`src/rtl/sweep_arbiter.sv`:
```
// Sweep arbiter: round-robin arbitration between two requesters. The winner
// gets an address sweep from its start address to its end address, one beat
// per downstream handshake. Addresses wrap modulo 2^ADDR_WIDTH.
module sweep_arbiter #(
    parameter int ADDR_WIDTH = 4
) (
    input  logic                  clockSweep,
    input  logic                  resetSweep,
    input  logic                  reqA,
    input  logic                  reqB,
    input  logic [ADDR_WIDTH-1:0] startA,
    input  logic [ADDR_WIDTH-1:0] startB,
    input  logic [ADDR_WIDTH-1:0] endA,
    input  logic [ADDR_WIDTH-1:0] endB,
    input  logic                  readyIn,
    output logic [ADDR_WIDTH-1:0] addressSweep,
    output logic                  validSweep,
    output logic                  ownerSweep,
    output logic                  grantA,
    output logic                  grantB,
    output logic                  doneA,
    output logic                  doneB,
    output logic                  busySweep
);

    localparam logic [1:0] IDLE  = 2'd0;
    localparam logic [1:0] SETUP = 2'd1;
    localparam logic [1:0] RUN   = 2'd2;
    localparam logic [1:0] DONE  = 2'd3;

    logic [1:0]            r_state;
    logic [ADDR_WIDTH-1:0] r_addr;
    logic [ADDR_WIDTH-1:0] r_end;
    logic                  r_owner;
    logic                  r_lastB;

    logic                  w_anyReq;
    logic                  w_pickB;
    logic                  w_beatTaken;
    logic                  w_lastBeat;

    // Arbitration choice and beat bookkeeping, evaluated every cycle
    always_comb begin
        w_anyReq    = reqA | reqB;
        w_pickB     = reqB & (~reqA | ~r_lastB);
        w_beatTaken = (r_state == RUN) & readyIn;
        w_lastBeat  = w_beatTaken & (r_addr == r_end);
    end

    // Sweep state machine; reset aborts any sweep and restores "last served = B"
    always_ff @(posedge clockSweep) begin
        if (!resetSweep) begin
            r_state <= IDLE;
            r_addr  <= '0;
            r_end   <= '0;
            r_owner <= 1'b0;
            r_lastB <= 1'b1;
        end else begin
            case (r_state)
                IDLE: begin
                    if (w_anyReq) begin
                        r_owner <= w_pickB;
                        r_addr  <= w_pickB ? startB : startA;
                        r_end   <= w_pickB ? endB : endA;
                        r_state <= SETUP;
                    end
                end
                SETUP: begin
                    r_state <= RUN;
                end
                RUN: begin
                    if (w_lastBeat) begin
                        r_state <= DONE;
                    end else if (w_beatTaken) begin
                        r_addr <= r_addr + 1'b1;
                    end
                end
                DONE: begin
                    r_lastB <= r_owner;
                    r_state <= IDLE;
                end
                default: begin
                    r_state <= IDLE;
                end
            endcase
        end
    end

    // Outputs decode directly from the registered state and owner
    always_comb begin
        addressSweep = r_addr;
        ownerSweep   = r_owner;
        validSweep   = (r_state == RUN);
        busySweep    = (r_state != IDLE);
        grantA       = busySweep & ~r_owner;
        grantB       = busySweep & r_owner;
        doneA        = (r_state == DONE) & ~r_owner;
        doneB        = (r_state == DONE) & r_owner;
    end

endmodule

```
`config.mk`:
```
export PLATFORM = asap7
export DESIGN_NAME = sweep_arbiter
export DESIGN_NICKNAME = d
export VERILOG_FILES = /design/src/rtl/sweep_arbiter.sv
export SDC_FILE = /design/constraint.sdc
export NUM_CORES = 1
export LEC_CHECK = 0
export ABC_AREA = 0
export ABC_CLOCK_PERIOD_IN_PS = 400
export BUFFER_PORTS_ARGS = -buffer_cell BUFx2_ASAP7_75t_R
export CAP_MARGIN = 20
export CORE_MARGIN = 0.5
export CORE_UTILIZATION = 49
export CORNER = BC
export DETAILED_ROUTE_END_ITERATION = 6
export PLACE_DENSITY = 0.88
export SLEW_MARGIN = 20
export SYNTH_ARGS = -nofsm -noshare
export SYNTH_HDL_FRONTEND = slang
export SYNTH_SLANG_ARGS = --single-unit
```
`constraint.sdc`:
```
# times in ps, capacitances in fF
create_clock -name clockSweep -period 400 [get_ports clockSweep]
set_input_delay 60 -clock clockSweep [delete_from_list [all_inputs] [get_ports clockSweep]]
set_output_delay 60 -clock clockSweep [all_outputs]
set_load 0.5 [all_outputs]
```
==> run summary, run 1 <==
Final TNS setup -> 0 ps
Kind of critical path -> reg -> out
Fin. Hold Viols -> 0
Placed cell count -> 161
XOR/XNOR Fraction of Synth Area -> 0.0695
Critical path endpoint -> validSweep
Worst path depth -> 4
Post-CTS sizing -> 0
RePlAce Congestion -> 0.534
Clk buf depth -> 2
I/O Buffers -> 31
Netlist cell types -> 20
Routed Antenna Nets -> 0
Detailed Routing Iterations Pass 1 -> 4
CTS root buffer -> BUFx2
Initial Util -> 0.533
Die width -> 5.90 um
Area overhead of the layout relative to synthesis -> 28.0%
Clock transition at path regs -> 18 ps
Fin nets -> 153
Worst VDD drop -> 4.23 mV
CTS Hold Buffers Added -> 0
Post-synth top area share -> 0.298
Setup Fix Bufs, Post-CTS -> 0
Top-level I/O count -> 32
Pins Over Slew Limit -> 0
Largest net degree at the start of global routing -> 15
R2R Path End -> addressSweep[0]$_SDFFE_PN0P_
Top delay family on crit path -> buffers and inverters
Max cap viols -> 0
Core box area -> 22.1 um2
Grt total ovfl -> 0
DIE HEIGHT -> 5.90 um
Final Critical Period -> 223 ps
Post-Synthesis Net Count -> 121
Syn Area/Cell -> 0.118 um2
Die area -> 34.8 um2
Slowest stage delay, CP -> 51 ps
Required @ worst endpoint -> 340 ps
Post-DR vias/cell -> 5.79
Status -> completed
Layout Cells excl Fill -> 165
Post-Syn Instances -> 100
Sink Count -> 12
Worst Setup Start Kind -> register
Clock Skew -> 1.98 ps
# setup viols final -> 0
Row cnt -> 17
Critical path, cell by cell -> INVx1, NAND2x1, INVx1, BUFx2
TritonCTS Buffers -> 3
CP endpoint kind -> output port
Drt total wl -> 227 um
R2R Path Start -> addressSweep[1]$_SDFFE_PN0P_
Worst Path Max Fanout -> 6
Share of layout cells above drive strength 1 -> 0.519
Worst Reg-to-Reg Cells -> 5
Detailed placer's ending HPWL -> 187 um
Via count -> 956
FMAX -> 4490 MHz
WP data arrival -> 163 ps
Starting DRT DRC Count -> 13
Yosys Warn Count -> 1
Worst Hold Class -> in -> reg
Post-synthesis adder-cell area fraction -> 0
Flop2flop setup slack -> 220 ps
Simple-Gate Fraction of Synth Area -> 0.225
Pleak -> 0.00922 uW
Seq/Total Area, Yosys -> 0.298
Worst path slowest cell -> DFFHQNx1
Most frequent CP cell -> INVx1
Clock Latency Late Sink -> 30 ps
PD cells -> 10300 nW/um2
First-pass GRT wire length -> 395 um
Total Routing Usage GR -> 0.0862
Worst path bufs/invs -> 3
# diodes -> 0
Max_slew headroom -> 0.772
Worst slew pin tran -> 72.9 ps
Vias in the first global route -> 1003
H-tree Lvls -> 1
Post-route DRC -> 0
Unrepaired setup endpoints after global routing -> no
Largest family of logic cells by synthesized area -> compound AO/OA/AOI/OAI gates
CTS tree -> done
CP Launch Point -> r_state[1]$_SDFFE_PN0P_
Yosys reg bits -> 12
Crit share post-route -> 0.557
Wire length per cell -> 1.38 um
Post-Syn Area -> 11.8 um2
Compound-Gate Fraction of Synth Area -> 0.335
Top post-synthesis cells by area -> DFFHQNx1, OA211x2, AO21x1, AND2x2, OA21x2
Synth area leader -> DFFHQNx1
-- per-stage QoR --
step                      setup slack, ps  utilization  area [um2]  power, uW  hold slack, ps
final                                 177        0.682        15.0        154            47.0
after CTS                             177        0.682        15.0        155            46.5
after detailed placement              210        0.667        14.7        124            58.4
after floorplan                       222            -        11.8        111            56.0
after global placement                215        0.667        14.7        123            58.4
after global routing                  168        0.682        15.0        160            46.6
-- area by class of cell --
cell class | count | area (um2)
Sequential cell | 12 | 3.50
Clock buffer | 4 | 0.335
Timing Repair Buffer | 31 | 2.26
Tap cell | 34 | 0.991
Fill cell | 131 | 7.01
Multi-Input combinational cell | 71 | 7.39
Inverter | 13 | 0.569
-- layout by cell type (no fill, tap or decap) --
cell type	count
XOR2x2	3
OR4x2	1
AO21x1	12
XOR2x1	1
BUFx2	34
OAI21x1	4
XNOR2x2	1
BUFx4f	1
DFFHQNx1	12
AOI21x1	2
OA211x2	10
AO32x1	1
OA21x2	6
AND2x4	1
INVx1	13
OR3x2	1
NAND2x1	6
AND2x2	10
AND3x1	6
OR3x1	4
AO221x1	2
-- registers in the layout, indices dropped and copies added, names as in the netlist --
signal	count
r_state	2
ownerSweep	1
r_end	4
r_lastB	1
addressSweep	4
-- how the worst min path moves through the flow --
stage,start,endpoint,cells after the start
after global placement,r_end[3]$_SDFFE_PN0P_,r_end[3]$_SDFFE_PN0P_,2
after global routing,resetSweep,r_lastB$_SDFFE_PN1P_,2
after CTS,resetSweep,r_lastB$_SDFFE_PN1P_,2
after floorplan,r_state[1]$_SDFFE_PN0P_,r_lastB$_SDFFE_PN1P_,2
final,resetSweep,r_lastB$_SDFFE_PN1P_,2
after detailed placement,r_end[3]$_SDFFE_PN0P_,r_end[3]$_SDFFE_PN0P_,2
-- Yosys cell counts --
master	instances
AND2x2	10
AND2x4	1
AND3x1	6
AO21x1	12
AO221x1	2
AO32x1	1
AOI21x1	2
BUFx2	4
DFFHQNx1	12
INVx1	13
NAND2x1	6
OA211x2	10
OA21x2	6
OAI21x1	4
OR3x1	4
OR3x2	1
OR4x2	1
XNOR2x2	1
XOR2x1	1
XOR2x2	3
-- layer usage --
| layer | vias to the layer above | track usage | routed length (um) |
|---|---|---|---|
| M2 | 473 | 0.182 | 83 |
| M6 | 0 | 0 | 0 |
| M1 | 408 | - | - |
| M5 | 0 | 0.0214 | 11 |
| M7 | - | 0 | 0 |
| M4 | 17 | 0.0318 | 21 |
| M3 | 58 | 0.184 | 111 |
-- worst register-to-register path, delay by kind of cell, from the launching register on --
family | cells | stage delay, ps
AOI/OAI and AO/OA | 1 | 25
DFF | 1 | 55
and+or+nand+nor | 3 | 71
xor gates and xnor gates | 1 | 29
-- kinds of logic (layout without fill, tap and decap cells) --
logic type / after synthesis / after routing
AOI/OAI and AO/OA: 37 / 37
and+or+nand+nor: 29 / 29
buffers and inverters: 17 / 48
xor gates and xnor gates: 5 / 5
DFF: 12 / 12
-- report_power, final --
group	switching, uW	internal [uW]
combinational	24.4	34.7
sequential	8.74	54.3
clock	16.3	16.1
(Power assumes the default switching activity.)
==> inputs of run 2 (changes only) <==
Settings changed: ABC_CLOCK_PERIOD_IN_PS 400 to 230.
Clock period 400 ps to 230 ps, I/O delays scaled along.
==> run 2 against run 1 <==
  * Worst setup slack worse by 150 ps
  * Die area unchanged
  * Final cell count unchanged
  * Wire length up 6.6%
  * First-iteration DRC count up 100%
  * Clock power up 75%
  * Count of clock-buffer cells in the layout unchanged
  * Combinational power up 76%
  * Non-clock buffer count unchanged
  * Global-route usage up 0.56 points
  * Sequential power up 75%
  * Via count up 4.5%
  * Highest routed layer unchanged
==> run summary, run 2 (synthesized netlist as in run 1, its figures left out) <==
Area overhead of the layout relative to synthesis -> 28.0% (unchanged)
First-pass GRT wire length -> 401 um (was 395 um)
Worst slew pin tran -> 72.2 ps (was 72.9 ps)
Detailed placer's ending HPWL -> 192 um (was 187 um)
R2R Path End -> addressSweep[0]$_SDFFE_PN0P_ (unchanged)
Total Routing Usage GR -> 0.0917 (was 0.0862)
Unrepaired setup endpoints after global routing -> no (unchanged)
Max_slew headroom -> 0.774 (was 0.772)
# diodes -> 0 (unchanged)
Sink Count -> 12 (unchanged)
Final Critical Period -> 198 ps
Hold Path End -> r_lastB$_SDFFE_PN1P_ (unchanged)
Final Power -> 270 uW (was 154 uW)
Crit share post-route -> 0.860
Worst Setup Start Kind -> register (unchanged)
R2R Path Start -> addressSweep[1]$_SDFFE_PN0P_ (unchanged)
Setup Fix Bufs, Post-CTS -> 0 (unchanged)
Clock Latency Late Sink -> 31 ps (was 30 ps)
Required @ worst endpoint -> 196 ps (was 340 ps)
Share of layout cells above drive strength 1 -> 0.519 (unchanged)
Largest net degree at the start of global routing -> 15 (unchanged)
PD cells -> 17900 nW/um2 (was 10300 nW/um2)
Detailed Routing Iterations Pass 1 -> 4 (unchanged)
CTS Hold Buffers Added -> 0 (unchanged)
FMAX -> 5050 MHz
Fin. Hold Viols -> 0 (unchanged)
Kind of critical path -> reg -> out (unchanged)
Initial Util -> 0.533 (unchanged)
Post-route DRC -> 0 (unchanged)
Drt total wl -> 242 um (was 227 um)
Flop2flop setup slack -> 51 ps (was 220 ps)
Max cap viols -> 0 (unchanged)
TritonCTS Buffers -> 3 (unchanged)
RePlAce Congestion -> 0.535 (was 0.534)
Die width -> 5.90 um (unchanged)
DR WL M4 -> 16 um (was 21 um)
Post-CTS sizing -> 0 (unchanged)
Core box area -> 22.1 um2 (unchanged)
CP endpoint kind -> output port (unchanged)
I/O Buffers -> 31 (unchanged)
Worst VDD drop -> 6.17 mV (was 4.23 mV)
Starting DRT DRC Count -> 26 (was 13)
Top-level I/O count -> 32 (unchanged)
HP Start -> resetSweep (unchanged)
Clock Skew -> 1.65 ps (was 1.98 ps)
Die area -> 34.8 um2 (unchanged)
Worst Hold Class -> in -> reg (unchanged)
Hold Worst Slack -> 21.3 ps (was 47.0 ps)
Cell area after layout -> 15.0 um2 (unchanged)
Hold Path Depth -> 2 (unchanged)
Routed Antenna Nets -> 0 (unchanged)
H-tree Lvls -> 1 (unchanged)
CTS tree -> done (unchanged)
M2 WL -> 86 um (was 83 um)
Row cnt -> 17 (unchanged)
CTS root buffer -> BUFx2 (unchanged)
Worst Path Max Fanout -> 6 (unchanged)
Clock transition at path regs -> 18 ps (about the same)
Commonest non-fill, non-tap cell in the layout -> BUFx2 (unchanged)
Placed inst area -> 14.7 um2 (unchanged)
Grt total ovfl -> 0 (unchanged)
M3 wire len -> 123 um (was 111 um)
Via count -> 999 (was 956)
Pins Over Slew Limit -> 0 (unchanged)
WP data arrival -> 163 ps (about the same)
Final TNS setup -> 0 ps (unchanged)
Post-DR vias/cell -> 6.05 (was 5.79)
Fin nets -> 153 (unchanged)
Worst Reg-to-Reg Cells -> 5 (unchanged)
Clk buf depth -> 2 (unchanged)
Most frequent cells in the layout -> BUFx2, INVx1, AO21x1, DFFHQNx1 (unchanged)
Pleak -> 0.00922 uW (unchanged)
Vias in the first global route -> 1028 (was 1003)
DIE HEIGHT -> 5.90 um (unchanged)
Post-layout util -> 0.682 (unchanged)
Status -> completed (unchanged)
Wire length per cell -> 1.47 um (was 1.38 um)
# setup viols final -> 0 (unchanged)
## run 2: cell counts in the layout (fill, tap and decap cells not counted)
No cell type changed its count.
## run 2: stage by stage
step / instances / worst slack (ps)
after floorplan: 100 / 51.9
after global placement: 161 / 49.1
after detailed placement: 161 / 45.3
after CTS: 165 / 32.6
after global routing: 165 / 25.1
final: 165 / 32.1
## run 2: where the power goes
group          total, uW  internal [uW]  switching [uW]  leakage (uW)
combinational        104           60.3            43.4       0.00711
clock               56.6           28.0            28.6      0.000217
sequential           110           94.4            15.2       0.00190
total                270            183            87.2       0.00922
## run 2: metal layers
metal / track usage / up-vias / share of wire
M6: 0 / 0 / 0
M1: - / 409 / -
M5: 0.0378 / 0 / 0.062
M2: 0.182 / 508 / 0.36
M7: 0 / - / 0
M4: 0.0306 / 21 / 0.066
M3: 0.197 / 61 / 0.51
## run 2: area by class of cell
cell class	instances	area, um2
sequential	12	3.50
multi-input combinational	71	7.39
timing repair buffer	31	2.26
tap	34	0.991
inverter	13	0.569
fill	132	7.01
clock buffer	4	0.335
## run 2: worst max-delay path, stage by stage, from the launching register on
cell and delay (ps):
DFFHQNx1 50, INVx1 23, NAND2x1 25, INVx1 16, BUFx2 17
## run 2: worst max-delay path by stage
stage,from,endpoint,slack (ps),depth (start not counted)
2_1_floorplan,addressSweep[1]$_SDFFE_PN0P_,addressSweep[0]$_SDFFE_PN0P_,52,5
3_3_place_gp,addressSweep[1]$_SDFFE_PN0P_,addressSweep[0]$_SDFFE_PN0P_,49,5
3_5_place_dp,addressSweep[1]$_SDFFE_PN0P_,addressSweep[0]$_SDFFE_PN0P_,45,5
4_1_cts,r_state[1]$_SDFFE_PN0P_,validSweep,33,4
5_1_grt,r_state[1]$_SDFFE_PN0P_,validSweep,25,4
6_report,r_state[1]$_SDFFE_PN0P_,validSweep,32,4
==> inputs of run 3 (changes only) <==
--- a/config.mk
+++ b/config.mk
@@ -12,6 +12,6 @@
 export CORE_MARGIN = 0.5
-export CORE_UTILIZATION = 49
+export CORE_UTILIZATION = 40
 export CORNER = BC
 export DETAILED_ROUTE_END_ITERATION = 6
-export PLACE_DENSITY = 0.88
+export PLACE_DENSITY = 0.76
 export SLEW_MARGIN = 20
--- a/constraint.sdc
+++ b/constraint.sdc
@@ -4,2 +4,2 @@
 set_output_delay 34.5 -clock clockSweep [all_outputs]
-set_load 0.5 [all_outputs]
+set_load 2 [all_outputs]
==> run 3 against run 2 <==
  * Highest routed layer unchanged
  * Combinational power about the same
  * Critical path depth did not move
  * Count of clock-buffer cells in the layout is the same
  * Clock power about the same
  * Fmax shrank 1.0%
  * Largest power group unchanged
  * Non-clock buffer count stayed put
  * Global-route usage down 1.7 points
  * Wire length decreased by 3.7%
==> run summary, run 3 (synthesized netlist as in run 1, its figures left out) <==
CTS Hold Buffers Added -> 0 (unchanged)
RePlAce Congestion -> 0.523 (was 0.535)
Commonest non-fill, non-tap cell in the layout -> BUFx2 (unchanged)
Worst Path Max Fanout -> 6 (unchanged)
First-pass GRT wire length -> 401 um (unchanged)
Post-layout util -> 0.553 (was 0.682)
FMAX -> 5000 MHz (was 5050 MHz)
R2R Path End -> addressSweep[0]$_SDFFE_PN0P_ (unchanged)
Post-route DRC -> 0 (unchanged)
HP Start -> resetSweep (unchanged)
Kind of critical path -> reg -> out (unchanged)
I/O Buffers -> 31 (unchanged)
Detailed Routing Iterations Pass 1 -> 2 (was 4)
Post-CTS sizing -> 0 (unchanged)
Worst Hold Class -> in -> reg (unchanged)
Clk buf depth -> 2 (unchanged)
Detailed placer's ending HPWL -> 187 um (was 192 um)
Hold Path End -> r_lastB$_SDFFE_PN1P_ (unchanged)
Fin. Hold Viols -> 0 (unchanged)
CP endpoint kind -> output port (unchanged)
Clock transition at path regs -> 18 ps (about the same)
Grt peak-use layer -> M2 (was M3)
Crit share post-route -> 0.869 (was 0.860)
CTS root buffer -> BUFx2 (unchanged)
Worst slew pin tran -> 69.5 ps (was 72.2 ps)
Worst Setup Start Kind -> register (unchanged)
Row cnt -> 19 (was 17)
Most frequent cells in the layout -> BUFx2, INVx1, AO21x1, DFFHQNx1 (unchanged)
M2 Use GR -> 0.153 (was 0.182)
Clock Latency Late Sink -> 31 ps (about the same)
Cell area after layout -> 15.2 um2 (was 15.0 um2)
PD cells -> 18000 nW/um2 (was 17900 nW/um2)
Placed inst area -> 14.8 um2 (was 14.7 um2)
Area overhead of the layout relative to synthesis -> 29.0% (was 28.0%)
Slowest stage delay, CP -> 51 ps (was 50 ps)
Unrepaired setup endpoints after global routing -> no (unchanged)
Status -> completed (unchanged)
Worst Reg-to-Reg Cells -> 5 (unchanged)
Required @ worst endpoint -> 196 ps (about the same)
Top-level I/O count -> 32 (unchanged)
Pleak -> 0.00922 uW (unchanged)
Hold Worst Slack -> 21.9 ps (was 21.3 ps)
Hold Path Depth -> 2 (unchanged)
DIE HEIGHT -> 6.42 um (was 5.90 um)
Total Routing Usage GR -> 0.0748 (was 0.0917)
Post-DR vias/cell -> 5.91 (was 6.05)
Vias in the first global route -> 1015 (was 1028)
Setup Fix Bufs, Post-CTS -> 0 (unchanged)
WP data arrival -> 165 ps (was 163 ps)
Die width -> 6.42 um (was 5.90 um)
Starting DRT DRC Count -> 11 (was 26)
H-tree Lvls -> 1 (unchanged)
Setup ws final -> 30.1 ps (was 32.1 ps)
Share of layout cells above drive strength 1 -> 0.519 (unchanged)
# setup viols final -> 0 (unchanged)
Final TNS setup -> 0 ps (unchanged)
Final Critical Period -> 200 ps (was 198 ps)
GR Layer Usage M4 -> 0.0273 (was 0.0306)
Drt total wl -> 233 um (was 242 um)
R2R Path Start -> addressSweep[1]$_SDFFE_PN0P_ (unchanged)
Max cap viols -> 0 (unchanged)
Pins Over Slew Limit -> 0 (unchanged)
Flop2flop setup slack -> 50 ps (was 51 ps)
Core box area -> 27.4 um2 (was 22.1 um2)
Worst VDD drop -> 7.77 mV (was 6.17 mV)
Sink Count -> 12 (unchanged)
Clock Skew -> 1.81 ps (was 1.65 ps)
CTS tree -> done (unchanged)
Via count -> 998 (was 999)
Largest net degree at the start of global routing -> 15 (unchanged)
# diodes -> 0 (unchanged)
TritonCTS Buffers -> 3 (unchanged)
Setup WS pre-CTS -> 44.6 ps (was 45.3 ps)
Fin nets -> 153 (unchanged)
Routed Antenna Nets -> 0 (unchanged)
Max_slew headroom -> 0.783 (was 0.774)
Worst path slowest cell -> DFFHQNx1 (unchanged)
M3 Use GR -> 0.153 (was 0.197)
Grt total ovfl -> 0 (unchanged)
Top delay family on crit path -> buffers and inverters (unchanged)
Most frequent CP cell -> INVx1 (unchanged)
Die area -> 41.2 um2 (was 34.8 um2)
Wire length per cell -> 1.38 um (was 1.47 um)
Worst path bufs/invs -> 3 (unchanged)
Initial Util -> 0.428 (was 0.533)
Critical path, cell by cell -> INVx1, NAND2x1, INVx1, BUFx2 (unchanged)
[run 3: cell counts in the layout (fill, tap and decap cells not counted)]
Identical to the previous run, type by type.
[run 3: metal layers]
layer,wire length [um],part of all wire
M2,87,0.37
M3,112,0.48
M4,20,0.086
M5,13,0.056
M6,0,0
M7,0,0
[run 3: worst max-delay path by stage]
stage / startpoint / to / slack, ps / depth (start not counted)
finish: r_state[1]$_SDFFE_PN0P_ / validSweep / 30 / 4
global route: r_state[1]$_SDFFE_PN0P_ / validSweep / 23 / 4
CTS: r_state[1]$_SDFFE_PN0P_ / validSweep / 30 / 4
detailed placement: addressSweep[1]$_SDFFE_PN0P_ / addressSweep[0]$_SDFFE_PN0P_ / 45 / 5
global placement: addressSweep[1]$_SDFFE_PN0P_ / addressSweep[0]$_SDFFE_PN0P_ / 49 / 5
floorplan: addressSweep[1]$_SDFFE_PN0P_ / addressSweep[0]$_SDFFE_PN0P_ / 52 / 5
[run 3: area by class of cell]
class	instances	area, um2
clock buffer	4	0.335
fill	155	12.3
inverter	13	0.569
multi-input combinational	71	7.39
sequential	12	3.50
tap	38	1.11
timing repair buffer	31	2.26
[run 3: report_power, final]
part           internal [uW]  switching [uW]
Clock                   28.0            28.6
Combinational           60.4            47.0
Sequential              94.4            15.2
Total                    183            90.8
[run 3: stage by stage]
step / instances / total power [uW]
2_1_floorplan: 100 / 197
3_3_place_gp: 165 / 219
3_5_place_dp: 165 / 220
4_1_cts: 169 / 275
5_1_grt: 169 / 282
6_report: 169 / 274
